[src/rtl/cpu_pkg.sv]
// ---------------------------------------------------------------------------
// cpu_pkg
// Shared types and field bounds for the micro CPU front end.
//   Operation     : decoded operation, 4 bits, LOAD is the reset value.
//   DecodedInstr  : result of decoding one 8-bit opcode.
//   Field bounds  : where the opcode and operand live in a program word.
// ---------------------------------------------------------------------------
package cpu_pkg;

    localparam int PM_DATA_WIDTH = 16;

    localparam int OPCODE_MSB  = 15;
    localparam int OPCODE_LSB  = 8;
    localparam int OPERAND_MSB = 7;
    localparam int OPERAND_LSB = 0;

    // Opcode[7:6] classes
    localparam logic [1:0] OPTYPE_MEM   = 2'd0;
    localparam logic [1:0] OPTYPE_ARITH = 2'd1;
    localparam logic [1:0] OPTYPE_LOGIC = 2'd2;
    localparam logic [1:0] OPTYPE_JUMP  = 2'd3;

    typedef enum logic [3:0] {
        Operation_LOAD  = 4'd0,
        Operation_STORE = 4'd1,
        Operation_ADD   = 4'd2,
        Operation_SUB   = 4'd3,
        Operation_NOR   = 4'd4,
        Operation_NAND  = 4'd5,
        Operation_XOR   = 4'd6,
        Operation_XNOR  = 4'd7,
        Operation_JUMP  = 4'd8,
        Operation_JZ    = 4'd9,
        Operation_JC    = 4'd10,
        Operation_JN    = 4'd11
    } Operation;

    typedef struct packed {
        Operation   op;
        logic [1:0] op_type;
        logic       imm;
        logic       carry;
        logic       illegal;
    } DecodedInstr;

endpackage

[src/rtl/cpu_opcode_decoder.sv]
// ---------------------------------------------------------------------------
// cpu_opcode_decoder
// Purely combinational decode of one 8-bit opcode.
//   i_opcode  : opcode field of the program word
//   o_decoded : operation, op type, immediate/carry flags, illegal flag
// Any set bit in a field that must be zero for its class marks the opcode
// illegal; the other decoded fields are then don't-care.
// ---------------------------------------------------------------------------
module cpu_opcode_decoder
    import cpu_pkg::*;
(
    input  logic [7:0]  i_opcode,
    output DecodedInstr o_decoded
);

    // Decode by class in opcode[7:6]; every field gets a default so the
    // block stays latch-free.
    always_comb begin
        o_decoded         = '0;
        o_decoded.op      = Operation_LOAD;
        o_decoded.op_type = i_opcode[7:6];
        case (i_opcode[7:6])
            OPTYPE_MEM: begin
                o_decoded.op      = i_opcode[0] ? Operation_STORE : Operation_LOAD;
                o_decoded.imm     = i_opcode[1];
                o_decoded.illegal = |i_opcode[5:2];
            end
            OPTYPE_ARITH: begin
                o_decoded.op      = i_opcode[0] ? Operation_SUB : Operation_ADD;
                o_decoded.carry   = i_opcode[1];
                o_decoded.imm     = i_opcode[2];
                o_decoded.illegal = |i_opcode[5:3];
            end
            OPTYPE_LOGIC: begin
                case (i_opcode[1:0])
                    2'd0:    o_decoded.op = Operation_NOR;
                    2'd1:    o_decoded.op = Operation_NAND;
                    2'd2:    o_decoded.op = Operation_XOR;
                    default: o_decoded.op = Operation_XNOR;
                endcase
                o_decoded.imm     = i_opcode[2];
                o_decoded.illegal = |i_opcode[5:3];
            end
            default: begin
                case (i_opcode[1:0])
                    2'd0:    o_decoded.op = Operation_JUMP;
                    2'd1:    o_decoded.op = Operation_JZ;
                    2'd2:    o_decoded.op = Operation_JC;
                    default: o_decoded.op = Operation_JN;
                endcase
                o_decoded.illegal = |i_opcode[5:2];
            end
        endcase
    end

endmodule

[src/rtl/instr_fetch_decode.sv]
// ---------------------------------------------------------------------------
// instr_fetch_decode
// Front end of the micro CPU: fetches program words, decodes them and hands
// one decoded instruction at a time to execute over valid/ready. Owns the PC
// and takes jump redirects from execute. An illegal opcode halts the stage
// until reset.
//   clk, reset_n        : clock, asynchronous active-low reset
//   pm_rd_en, pm_addr   : program-memory read request (data next cycle)
//   pm_rdata            : program word, [15:8] opcode, [7:0] operand
//   redirect_valid/_pc  : one-cycle jump-taken pulse and its target
//   dec_valid/dec_ready : handshake to execute
//   dec_op .. dec_pc    : decoded instruction, held stable while presented
//   illegal             : high while halted on an illegal opcode
// ---------------------------------------------------------------------------
module instr_fetch_decode
    import cpu_pkg::*;
#(
    parameter int                  PC_WIDTH = 8,
    parameter logic [PC_WIDTH-1:0] RESET_PC = '0
)
(
    input  logic                     clk,
    input  logic                     reset_n,
    output logic                     pm_rd_en,
    output logic [PC_WIDTH-1:0]      pm_addr,
    input  logic [PM_DATA_WIDTH-1:0] pm_rdata,
    input  logic                     redirect_valid,
    input  logic [PC_WIDTH-1:0]      redirect_pc,
    output logic                     dec_valid,
    input  logic                     dec_ready,
    output logic [3:0]               dec_op,
    output logic [1:0]               dec_op_type,
    output logic                     dec_imm,
    output logic                     dec_carry,
    output logic [7:0]               dec_operand,
    output logic [PC_WIDTH-1:0]      dec_pc,
    output logic                     illegal
);

    typedef enum logic [1:0] {FETCH, WAIT, HOLD, HALT} FsmState;

    localparam logic [PC_WIDTH-1:0] PC_ONE = {{(PC_WIDTH-1){1'b0}}, 1'b1};

    FsmState             r_state;
    FsmState             w_nextState;
    logic [PC_WIDTH-1:0] r_pc;
    logic [PC_WIDTH-1:0] w_pcNext;
    logic                r_decValid;
    logic                w_validNext;
    logic                w_load;
    DecodedInstr         w_decoded;

    Operation            r_decOp;
    logic [1:0]          r_decOpType;
    logic                r_decImm;
    logic                r_decCarry;
    logic [7:0]          r_decOperand;
    logic [PC_WIDTH-1:0] r_decPc;

    cpu_opcode_decoder u_decoder (
        .i_opcode  (pm_rdata[OPCODE_MSB:OPCODE_LSB]),
        .o_decoded (w_decoded)
    );

    // Next-state, PC and read-strobe logic. A redirect overrides everything
    // outside HALT; in HOLD it still lets a coincident accept complete but
    // suppresses the follow-on read, since that address is now stale.
    always_comb begin
        w_nextState = r_state;
        w_pcNext    = r_pc;
        w_validNext = r_decValid;
        w_load      = 1'b0;
        pm_rd_en    = 1'b0;
        case (r_state)
            FETCH: begin
                pm_rd_en = 1'b1;
                if (redirect_valid) begin
                    w_pcNext = redirect_pc;
                end else begin
                    w_nextState = WAIT;
                end
            end
            WAIT: begin
                if (redirect_valid) begin
                    w_pcNext    = redirect_pc;
                    w_nextState = FETCH;
                end else if (w_decoded.illegal) begin
                    w_nextState = HALT;
                end else begin
                    w_load      = 1'b1;
                    w_validNext = 1'b1;
                    w_pcNext    = r_pc + PC_ONE;
                    w_nextState = HOLD;
                end
            end
            HOLD: begin
                if (redirect_valid) begin
                    w_pcNext    = redirect_pc;
                    w_validNext = 1'b0;
                    w_nextState = FETCH;
                end else if (dec_ready) begin
                    w_validNext = 1'b0;
                    pm_rd_en    = 1'b1;
                    w_nextState = WAIT;
                end
            end
            default: begin
                w_nextState = HALT;
            end
        endcase
    end

    // State, PC and valid flag; reset drops any read in flight by simply
    // returning to FETCH.
    always_ff @(posedge clk or negedge reset_n) begin
        if (!reset_n) begin
            r_state    <= FETCH;
            r_pc       <= RESET_PC;
            r_decValid <= 1'b0;
        end else begin
            r_state    <= w_nextState;
            r_pc       <= w_pcNext;
            r_decValid <= w_validNext;
        end
    end

    // Decoded-instruction register: only loaded when a legal word is
    // accepted out of WAIT, so the outputs move only as dec_valid rises.
    always_ff @(posedge clk or negedge reset_n) begin
        if (!reset_n) begin
            r_decOp      <= Operation_LOAD;
            r_decOpType  <= '0;
            r_decImm     <= 1'b0;
            r_decCarry   <= 1'b0;
            r_decOperand <= '0;
            r_decPc      <= '0;
        end else if (w_load) begin
            r_decOp      <= w_decoded.op;
            r_decOpType  <= w_decoded.op_type;
            r_decImm     <= w_decoded.imm;
            r_decCarry   <= w_decoded.carry;
            r_decOperand <= pm_rdata[OPERAND_MSB:OPERAND_LSB];
            r_decPc      <= r_pc;
        end
    end

    assign pm_addr     = r_pc;
    assign dec_valid   = r_decValid;
    assign dec_op      = r_decOp;
    assign dec_op_type = r_decOpType;
    assign dec_imm     = r_decImm;
    assign dec_carry   = r_decCarry;
    assign dec_operand = r_decOperand;
    assign dec_pc      = r_decPc;
    assign illegal     = (r_state == HALT);

endmodule

[config.mk]
export PLATFORM = ihp-sg13g2
export DESIGN_NAME = instr_fetch_decode
export DESIGN_NICKNAME = d
export VERILOG_FILES = /design/src/rtl/cpu_pkg.sv /design/src/rtl/cpu_opcode_decoder.sv /design/src/rtl/instr_fetch_decode.sv
export SDC_FILE = /design/constraint.sdc
export NUM_CORES = 1
export LEC_CHECK = 0
export BUFFER_PORTS_ARGS = -buffer_cell sg13g2_buf_4
export CELL_PAD_IN_SITES_DETAIL_PLACEMENT = 0
export CELL_PAD_IN_SITES_GLOBAL_PLACEMENT = 1
export CORE_UTILIZATION = 33
export CTS_BUF_LIST = sg13g2_buf_8
export CTS_CLUSTER_DIAMETER = 40
export DETAILED_ROUTE_END_ITERATION = 8
export PLACE_DENSITY_LB_ADDON = 0.1
export RECOVER_POWER = 50
export SKIP_LAST_GASP = 1
export SLEW_MARGIN = 10
export SYNTH_ARGS = -nofsm -noshare
export SYNTH_HDL_FRONTEND = slang
export SYNTH_HIERARCHICAL = 1
export SYNTH_SLANG_ARGS = --single-unit
[constraint.sdc]
create_clock -name clk -period 1.8 [get_ports clk]
set_clock_uncertainty 0.05 [all_clocks]
set_input_delay 0.18 -clock clk [delete_from_list [all_inputs] [get_ports clk]]
set_output_delay 0.18 -clock clk [all_outputs]
set_load 0.05 [all_outputs]
**Yosys cells after proc, flatten, opt, wreduce, memory -nomap -nowiden**

Cells that the tools add are included.

- Flip-flop bits (word level): 35
- Input bits: 28
- Output and inout port bits: 35
- Logic and storage cells: 64

- Add/subtract/negate cells: 1
- Equal/unequal tests: 13
- Multiplexer cells: 29
- Reduce and logical (&&, ||, !) cells: 12

Operators with widths:

| cell | count |
|---|---|
| two-way mux 8 bit | 3 |
| case mux 2 bit (3 select lines) | 3 |
| case mux 8 bit (2 select lines) | 1 |
| two-way mux 1 bit | 14 |
| case mux 4 bit (3 select lines) | 1 |
| adder 8 x 1 -> 8 bit, second input constant | 1 |
| equality test 2 bit, second input constant | 4 |
| two-way mux 2 bit | 4 |
| equality test 2 x 1 -> 1 bit, second input constant | 3 |
| zero test 2 bit | 3 |
| inequality test 2 bit, second input constant | 3 |
| inequality test 3 bit, second input constant | 2 |
| case mux 1 bit (2 select lines) | 3 |
| AND reduction 4 bit | 1 |
| nonzero test 2 bit | 2 |
| OR reduction 2 bit | 2 |
| OR reduction 4 bit | 1 |
| AND reduction 3 bit | 1 |
| OR reduction 3 bit | 1 |
| inequality test 2 x 1 -> 1 bit, second input constant | 1 |
| AND reduction 2 bit | 1 |

**Longest topological paths before layout**

Gate-level depths: netlist of the first run.

- Depth after elaboration: 6
- Mapped depth: 7

**By module**

Netlist of the first run, hierarchy kept.

By module, submodules not included:

| module | times used | cells each | area each (µm²) | sequential area each (µm²) |
|---|---|---|---|---|
| instr_fetch_decode | 1 | 143 | 2944.5 | 1714.6 |
| cpu_opcode_decoder | 1 | 15 | 132.4 | 0.0 |

**Least setup slack after synthesis of the first run**

No wires, ideal clock.

- Kind: register to register
- Start: register r_pc[0] (netlist: pm_addr[0])
- End: register r_pc[6] (netlist: pm_addr[6])
- Setup time: 126 ps
- Data arrival time: 930 ps
- Data required time: 1624 ps
- Setup slack: 694 ps
- Cell stages (with the launch flop): 5
- Path buffers: 0
- Period minus slack after synthesis: 1106 ps
- Cell sequence: dfrbpq_1 -> and3_2 -> nand4_1 -> o21ai_1 -> a22oi_1

- Longest elaborated chain between the ends: 4

Ends and longest elaborated chain:

| item | RTL line | RTL |
|---|---|---|
| from (decl) | instr_fetch_decode.sv:46 | `logic [PC_WIDTH-1:0] r_pc;` |
| from (signal assigned) | instr_fetch_decode.sv:122 | `r_pc <= w_pcNext;` |
| adder 8 x 1 -> 8 bit | instr_fetch_decode.sv:92 | `w_pcNext = r_pc + PC_ONE;` |
| two-way mux 8 bit | instr_fetch_decode.sv:87 | `end else if (w_decoded.illegal) begin` |
| two-way mux 8 bit | instr_fetch_decode.sv:84 | `if (redirect_valid) begin` |
| case mux 8 bit (2 select lines) | instr_fetch_decode.sv:74 | `case (r_state)` |

Every way passes these cells. The select of a mux whose other input is x is not followed.
A chain may end at the register's enable or synchronous reset.

==> results.toml, run 1 <==
[yosys]
yosysWarningCount = 4
yosys_register_bits = 35
synth_top_area_share_pct = 55.72
synth.net_count = 186
synth.distinct_cells = 29
yosysMostFrequentCell = "dfrbpq_1"
synth.top_cells.by_area = "dfrbpq_1 (56%), mux2_1 (11%), o21ai_1 (6.2%)"
synthDominantAreaCellType = "dfrbpq_1"
synth.yosys.seq_area_share_pct = 55.72
syn-mean-instance-area_um2 = 19.48
synthesis.area_mm2 = 0.003077
synth_commonest_cells = "dfrbpq_1 (35), o21ai_1 (21), mux2_1 (18)"
netlist_instances = 158
synthFlopType = "dfrbpq_1"

[clock_network]
clkTransAtPathRegs_ns = 0.03
clkSinkCount = 35
clock_tree_from_tritoncts = "built"
post_cts.resized_instances = 0
htreeDepth = 3
post-cts-setup-buffer-count = 0
clockBufferDepth = 2
cts-root-buf = "buf_8"
number_of_buffers_inserted_by_hold_repair_at_cts = 0
clock_latency_late_sink_ns = 0.17
cts-buffers-inserted = 9

[floorplan]
tapcell.inserted = 0
floorplan.die.width_um = 131.6
fp.dieH_um = 131.6
design.core.area_mm2 = 0.009072
initial_utilization_pct = 33.92
design.die.area_mm2 = 0.01731
design.portCount = 63
placementRows = 25

[sta]
grt_setup_unrepaired = "false"
worst_slew_pin_slew_ns = 0.2351
layout_min_cycle_time_ns = 1.180
report.final.hold_viol_count = 0
fin_crit_sh_pct = 65.55
timing.fmax_mhz = 847.5
max_fanout_violation_count = 0
slew_headroom_pct = 90.62
setup-tns-final_ns = 0
timing.final.setup_violations = 0
postLayoutSetupSlackWorst_ns = 0.6200
count_of_final_max_slew_check_failures = 0

[global_route]
global_route.overflow_total = 0
grt_use_total_pct = 5.136
grt_pass1_wl_um = 9619
pin_count_of_the_biggest_net_entering_global_routing = 9
grt_pass1_vias = 1422
grt_antenna_before_repair = 0

[place]
place_hpwl_um = 5106
dpl.cell_count = 224
place_ws_ns = 0.4208
port_buffers = 62
globalplace.congestion = 0.5224

[setup_path]
worst-endpoint-required_ns = 1.80
worstSetupStartpointType = "primary input"
timing_worst_setup_path_type = "in -> reg"
timing.critical_path.fanout_max = 8
critical_path_at_ns = 1.18
crit_path_end_kind = "flip-flop"

[cells_and_area]
area_growth_syn_to_layout_pct = 31.60
register_area_mm2 = 0.001715
multi_input_comb_area_mm2 = 0.001154
antenna_cells = 0
finalNetCount = 263
num-fill-cells = 567
instances_no_fill = 238
drive_above_1_share_pct = 25.21

[run]
cap_viol_max_count = 0

[min_path]
worstHoldPathType = "in -> reg"

[pwr]
powerDensity_mw_per_mm2 = 429.2
vdd_ir_drop_max_uv = 3771
net_switching_power_uw = 270.6
pwr-share-comb_pct = 5.8
power.switching_fraction_pct = 15.57
seq_power_share_pct = 60.4
clock_power_share_pct = 33.8
internal_power_uw = 1467
cellLeakagePower_uw = 0.3370

[status]
status = "completed"

[route]
post-route-drc-count = 0
drt_wl_total_um = 6224
vias = 1349
drt-vias-per-instance = 5.668
drt_first_iter_violations = 53
routedWlPerCell_um = 26.15
postRouteAntennaNets = 0
drt_pass1_iterations = 4
power groups by stage:
stage                     Clock, uW  Sequential [uW]  Combinational [uW]
after floorplan                   0             1070                24.5
after global placement            0             1060                 102
after detailed placement          0             1060                 103
after CTS                       603             1050                 103
after global routing            629             1050                 109
final                           588             1050                 101
through the flow:
step	hold WS, ns	total power, uW	instance area, um2	utilization [%]
after floorplan	0.2270	1096	3077	-
after global placement	0.2252	1160	3934	43.36
after detailed placement	0.2313	1161	3934	43.36
after CTS	0.1465	1755	4173	46.00
after global routing	0.1420	1789	4050	44.64
final	0.1552	1738	4050	44.64
cells in the final DEF, fill, tap and decap left out:
cell type,instances
buf_4,45
dfrbpq_1,35
buf_1,30
o21ai_1,21
inv_1,18
mux2_1,18
buf_8,9
a22oi_1,8
nand2_1,7
nor2_1,6
and2_1,5
a21oi_1,5
a21o_1,5
nand3_1,4
and4_1,3
nand4_1,3
nand2b_2,2
nor3_1,2
nor2b_1,2
nor2_2,1
nand2_2,1
and3_2,1
a21oi_2,1
nor4_1,1
a221oi_1,1
nand2b_1,1
nand3b_1,1
and3_1,1
xor2_1,1
flip-flops by register name, summed over array words and instances, names as in the netlist:
register	flops
dec_pc	8
dec_imm	1
dec_op	4
dec_carry	1
dec_operand	8
pm_addr	8
dec_valid	1
dec_op_type	2
r_state	2
routing by layer:
| metal | wire length (um) | vias up | GRT usage (%) | part of all wire [%] |
|---|---|---|---|---|
| Metal4 | 18 | 0 | 0 | 0.29 |
| Metal3 | 2917 | 6 | 8.476 | 47 |
| Metal5 | 0 | - | 0 | 0 |
| Metal2 | 3288 | 599 | 12.57 | 53 |
| Metal1 | - | 744 | - | - |
cells by family (layout without fill, tap and decap cells):
| kind of cell | count (synthesis) | after routing | share of synthesized area [%] |
|---|---|---|---|
| buf+inv | 22 | 102 | 6.781 |
| mux | 18 | 18 | 10.61 |
| simple gates | 41 | 41 | 12.91 |
| compound gates | 41 | 41 | 13.49 |
| xor+xnor | 1 | 1 | 0.4717 |
| flops | 35 | 35 | 55.72 |
worst paths after layout:
check,startpoint,endpoint,slack (ns),depth (start not counted)
worst max-delay path,pm_rdata[14],dec_operand[7],0.62,7
worst min-delay path,pm_rdata[1],dec_operand[1],0.16,2
worst max register to register,r_state[1],pm_addr[6],0.70,5
worst min register to register,dec_pc[4],dec_pc[4],0.23,2
max in group asynchronous,reset_n,pm_addr[2],1.13,2
min in group asynchronous,reset_n,pm_addr[4],0.26,1
final cells by class:
type / instances / share of cell area, %
clock buffer: 9 / 5.242
clock inverter: 5 / 0.6720
inverter: 13 / 1.747
multi-input combinational: 101 / 28.49
sequential: 35 / 42.34
timing repair buffer: 75 / 21.51
critical path: stages:
cell	delay (ns)
buf_4	0.07
xor2_1	0.11
o21ai_1	0.12
nand2b_2	0.13
nand2b_2	0.12
buf_1	0.22
mux2_1	0.21
Power figures use the tool's default switching activity.
==> inputs of run 2 (changes only) <==
Settings changed: ABC_AREA set to 1.
Clock period 1.8 ns to 1.2 ns, I/O delays scaled along.
==> results.toml, run 2 <==
[route]
drt-vias-per-instance = 5.504
drt_wl_total_um = 6307
wl_metal3_um = 2757
drt_pass1_iterations = 4
post-route-drc-count = 0
postRouteAntennaNets = 0
top_layer_used = "Metal4"
vias = 1332
routedWlPerCell_um = 26.06
route.metal4.wl_um = 73
metal2Wirelength_um = 3476
drt_first_iter_violations = 48

[yosys]
yosysWarningCount = 4
synth.net_count = 187
syn-mean-instance-area_um2 = 18.43
yosys_register_bits = 35
yosysMostFrequentCell = "dfrbpq_1"
synth.distinct_cells = 24
synthFlopType = "dfrbpq_1"
netlist_instances = 159
synth_top_area_share_pct = 58.52
synth_commonest_cells = "dfrbpq_1 (35), nand2_1 (27), inv_1 (20)"
synthDominantAreaCellType = "dfrbpq_1"
synthesis.area_mm2 = 0.002930
synth.top_cells.by_area = "dfrbpq_1 (59%), mux2_1 (11%), nand2_1 (6.7%)"
synth.yosys.seq_area_share_pct = 58.52

[floorplan]
fp.dieH_um = 129.2
design.core.area_mm2 = 0.008491
placementRows = 24
floorplan.die.width_um = 129.2
design.portCount = 63
initial_utilization_pct = 34.51
tapcell.inserted = 0
design.die.area_mm2 = 0.01670

[sta]
postLayoutSetupSlackWorst_ns = 0.1252
setup-tns-final_ns = 0
worst_slew_pin_slew_ns = 0.2382
slew_headroom_pct = 90.50
grt_setup_unrepaired = "false"
timing.fmax_mhz = 930.4
timing.final.setup_violations = 0
fin_crit_sh_pct = 89.57
max_fanout_violation_count = 0
layout_min_cycle_time_ns = 1.075
report.final.hold_viol_count = 0
count_of_final_max_slew_check_failures = 0

[place]
port_buffers = 62
placed_cell_area_mm2 = 0.003857
place_ws_ns = 0.04679
globalplace.congestion = 0.4812
place_hpwl_um = 4985
dpl.cell_count = 228

[cells_and_area]
num-fill-cells = 510
finalNetCount = 267
drive_above_1_share_pct = 24.38
design_area_mm2 = 0.003966
multi_input_comb_area_mm2 = 0.001022
instances_no_fill = 242
layout_common_cells = "buf_4 (44), dfrbpq_1 (35), buf_1 (32), nand2_1 (27), inv_1 (25)"
area_growth_syn_to_layout_pct = 35.36
layout_commonest_cell = "buf_4"
register_area_mm2 = 0.001715
antenna_cells = 0

[clock_network]
clock_latency_late_sink_ns = 0.17
number_of_buffers_inserted_by_hold_repair_at_cts = 0
cts-root-buf = "buf_8"
clock_tree_from_tritoncts = "built"
post-cts-setup-buffer-count = 0
clkSinkCount = 35
htreeDepth = 3
cts-buffers-inserted = 9
clockBufferDepth = 2
clkTransAtPathRegs_ns = 0.03
post_cts.resized_instances = 0

[setup_path]
crit_path_end_kind = "flip-flop"
worstSetupStartpointType = "flip-flop"
timing.critical_path.fanout_max = 4
timing_worst_setup_path_type = "reg -> reg"
critical_path_at_ns = 1.07
worst-endpoint-required_ns = 1.20

[global_route]
pin_count_of_the_biggest_net_entering_global_routing = 9
grt_pass1_vias = 1414
grt_use_total_pct = 5.576
grt_pass1_wl_um = 9669
grt_antenna_before_repair = 0
global_route.overflow_total = 0

[pwr]
vdd_ir_drop_max_uv = 12810
net_switching_power_uw = 1860
pwr-share-comb_pct = 36.3
cellLeakagePower_uw = 0.3102
internal_power_uw = 3496
powerDensity_mw_per_mm2 = 1350
clock_power_share_pct = 16.8
power.switching_fraction_pct = 34.73
seq_power_share_pct = 46.9

[status]
status = "completed"

[run]
cap_viol_max_count = 0

[min_path]
worstHoldPathType = "in -> reg"
==> run 2: cell families (layout without fill, tap and decap cells) <==
logic type | count (synthesis) | after routing | share of synthesized area, %
xor+xnor | 2 | 2 | 0.9908
simple gates | 48 | 48 | 13.62
buf+inv | 28 | 111 | 6.626
compound gates | 28 | 28 | 9.097
mux | 18 | 18 | 11.15
flops | 35 | 35 | 58.52
==> run 2: worst max-delay path: stages (launching register included) <==
cell and delay (ns):
dfrbpq_1 0.21, nand3_1 0.18, nor3_2 0.19, nand3_1 0.14
nand2_1 0.06, a21oi_1 0.06, nor2_1 0.06
==> run 2: per-layer routing <==
| metal | GRT usage (%) | up-vias |
|---|---|---|
| Metal2 | 14.21 | 600 |
| Metal1 | - | 718 |
| Metal4 | 0 | 0 |
| Metal5 | 0 | - |
| Metal3 | 8.726 | 14 |
==> run 2: final cells by class <==
type                    count  share of cell area [%]
clock inverters             5                  0.6862
flip-flops and latches     35                   43.23
multi-input cells          96                   25.75
inverters                  21                   3.019
repair buffers             76                   21.96
clock buffers               9                   5.352
==> run 2: power by group through the flow <==
stage	registers (uW)	logic [uW]	clock network (uW)
5_1_grt	2570	2070	978
4_1_cts	2540	2150	923
3_3_place_gp	2540	2130	0
6_report	2510	1940	897
3_5_place_dp	2550	2140	0
2_1_floorplan	3310	483	0
==> run 2: worst paths after layout <==
path / start / to / slack, ns / cells past startpoint
min in group asynchronous: reset_n / r_state[1] / 0.25 / 1
setup / recovery: pm_addr[2] / pm_addr[7] / 0.13 / 6
hold / removal: redirect_pc[3] / pm_addr[3] / 0.07 / 3
setup reg to reg: pm_addr[2] / pm_addr[7] / 0.13 / 6
max in group asynchronous: reset_n / dec_op[0] / 0.56 / 2
hold reg to reg: dec_pc[1] / dec_pc[1] / 0.24 / 2
==> run 2: stage by stage <==
stage                     hold slack (ns)  total power (uW)  utilization, %
after floorplan                    0.1670              3796               -
after global placement             0.2312              4675           45.43
after detailed placement           0.2353              4693           45.43
after CTS                         0.06307              5613           48.25
after global routing              0.06171              5622           46.71
final                             0.07385              5356           46.71
==> inputs of run 3 (changes only) <==
Settings changed: BUFFER_PORTS_ARGS -buffer_cell sg13g2_buf_4 to -buffer_cell sg13g2_buf_2.
==> results.toml, run 3 (synthesized netlist as in run 2, its figures left out) <==
[setup_path]
crit-reg2reg-capture = "pm_addr[7]"
worstPathBufferInverterCount = 2
timing.critical_path.slowest_stage_cell = "dfrbpq_1"
worst-endpoint-required_ns = 1.19
slowest_delay_ns = 0.23
r2r_startpoint = "r_state[0]"
regToRegSetupSlack_ns = 0.15
crit_chain = "nand2_2 > nor2_2 > inv_1 > buf_1 > nand2b_1 > a21oi_1 > nor2_1"
crit_path_end_kind = "flip-flop"
timing.critical_path.fanout_max = 8
worstSetupStartpointType = "flip-flop"
worst_reg_to_reg_path_cell_count = 7
critical_path_at_ns = 1.04
timing_worst_setup_path_type = "reg -> reg"
crit_family = "simple AND/OR/NAND/NOR gates"

[cells_and_area]
layout_common_cells = "buf_2 (45), dfrbpq_1 (35), buf_1 (32), nand2_1 (27), inv_1 (25)"
antenna_cells = 0
area_growth_syn_to_layout_pct = 28.30
layout_commonest_cell = "buf_2"
finalNetCount = 269
postLayoutCoreUtil_pct = 44.27
drive_above_1_share_pct = 25.00

[status]
status = "completed"

[min_path]
timing.hold.worst_path_depth = 3
worstHoldPathType = "in -> reg"
holdCritStartpoint = "redirect_pc[1]"
whs_endpoint = "pm_addr[1]"

[place]
port_buffers = 62
place_hpwl_um = 5109
globalplace.congestion = 0.4828

[floorplan]
design.portCount = 63
fp.dieH_um = 129.2
design.core.area_mm2 = 0.008491
placementRows = 24
design.die.area_mm2 = 0.01670
initial_utilization_pct = 34.51
tapcell.inserted = 0
floorplan.die.width_um = 129.2

[pwr]
clock_power_share_pct = 17.0
power.switching_fraction_pct = 35.40
pwr-share-comb_pct = 35.0
cellLeakagePower_uw = 0.3175
internal_power_uw = 3373
powerDensity_mw_per_mm2 = 1389
net_switching_power_uw = 1849
vdd_ir_drop_max_uv = 14120
seq_power_share_pct = 48.0

[clock_network]
post-cts-setup-buffer-count = 0
post_cts.resized_instances = 0
cts-buffers-inserted = 9
clkTransAtPathRegs_ns = 0.03
cts-root-buf = "buf_8"
clockBufferDepth = 2
clock_latency_late_sink_ns = 0.17
clkSinkCount = 35
clock_tree_from_tritoncts = "built"
number_of_buffers_inserted_by_hold_repair_at_cts = 0
htreeDepth = 3

[route]
vias = 1346
routedWlPerCell_um = 25.48
drt-vias-per-instance = 5.516
post-route-drc-count = 0
postRouteAntennaNets = 0
drt_first_iter_violations = 62
drt_wl_total_um = 6218
drt_pass1_iterations = 4

[global_route]
grt_pass1_wl_um = 9655
grt_pass1_vias = 1491
global_route.overflow_total = 0
pin_count_of_the_biggest_net_entering_global_routing = 9
grt_antenna_before_repair = 0
grt_use_total_pct = 5.439

[sta]
fin_crit_sh_pct = 87.91
timing.final.setup_violations = 0
worst_slew_pin_slew_ns = 0.2331
timing.fmax_mhz = 948.0
report.final.hold_viol_count = 0
layout_min_cycle_time_ns = 1.055
max_fanout_violation_count = 0
count_of_final_max_slew_check_failures = 0
grt_setup_unrepaired = "false"
slew_headroom_pct = 90.70
setup-tns-final_ns = 0

[run]
cap_viol_max_count = 0
[run 3: final cells by class]
cell class                 count  area [um2]
sequential                    35        1715
multi-input combinational     96        1022
inverter                      21       119.8
fill                         519        4732
clock inverter                 5       27.22
timing repair buffer          78       664.1
clock buffer                   9       212.3
[run 3: how the worst max path moves through the flow]
stage / slack [ns] / end / cells after the start / startpoint
after floorplan: 0.12 / pm_addr[7] / 6 / pm_addr[0]
final: 0.15 / pm_addr[7] / 7 / r_state[0]
after global routing: 0.04 / pm_addr[7] / 7 / r_state[0]
after CTS: 0.14 / pm_addr[7] / 6 / pm_addr[2]
after detailed placement: 0.08 / pm_addr[3] / 10 / pm_rdata[15]
after global placement: 0.1 / pm_addr[2] / 11 / pm_rdata[15]
[run 3: power by group through the flow]
stage	registers [uW]	clock network [uW]	logic [uW]
finish	2510	889	1830
global route	2560	961	1970
CTS	2520	912	1920
detailed placement	2530	0	1910
global placement	2520	0	1900
floorplan	3310	0	483
[run 3: worst min-delay path: cells and delay by family]
kind | cells | cell delay, ns
compound gates | 1 | 0.05
buf+inv | 1 | 0.06
simple gates | 1 | 0.04
[run 3: layer usage]
| metal | wire [um] | vias up | GRT usage (%) |
|---|---|---|---|
| Metal1 | - | 719 | - |
| Metal5 | 0 | - | 0 |
| Metal4 | 90 | 0 | 0 |
| Metal2 | 3338 | 605 | 13.58 |
| Metal3 | 2789 | 22 | 8.726 |
[run 3: through the flow]
step,std cells,hold WS [ns],total power [uW],cell area (um2),setup WS (ns)
final,244,0.08227,5222,3759,0.1451
after global routing,244,0.08223,5487,3759,0.04470
after CTS,244,0.07754,5349,3796,0.1446
after detailed placement,230,0.2326,4438,3556,0.08025
after global placement,230,0.2286,4419,3556,0.09619
after floorplan,159,0.1670,3796,2930,0.1242
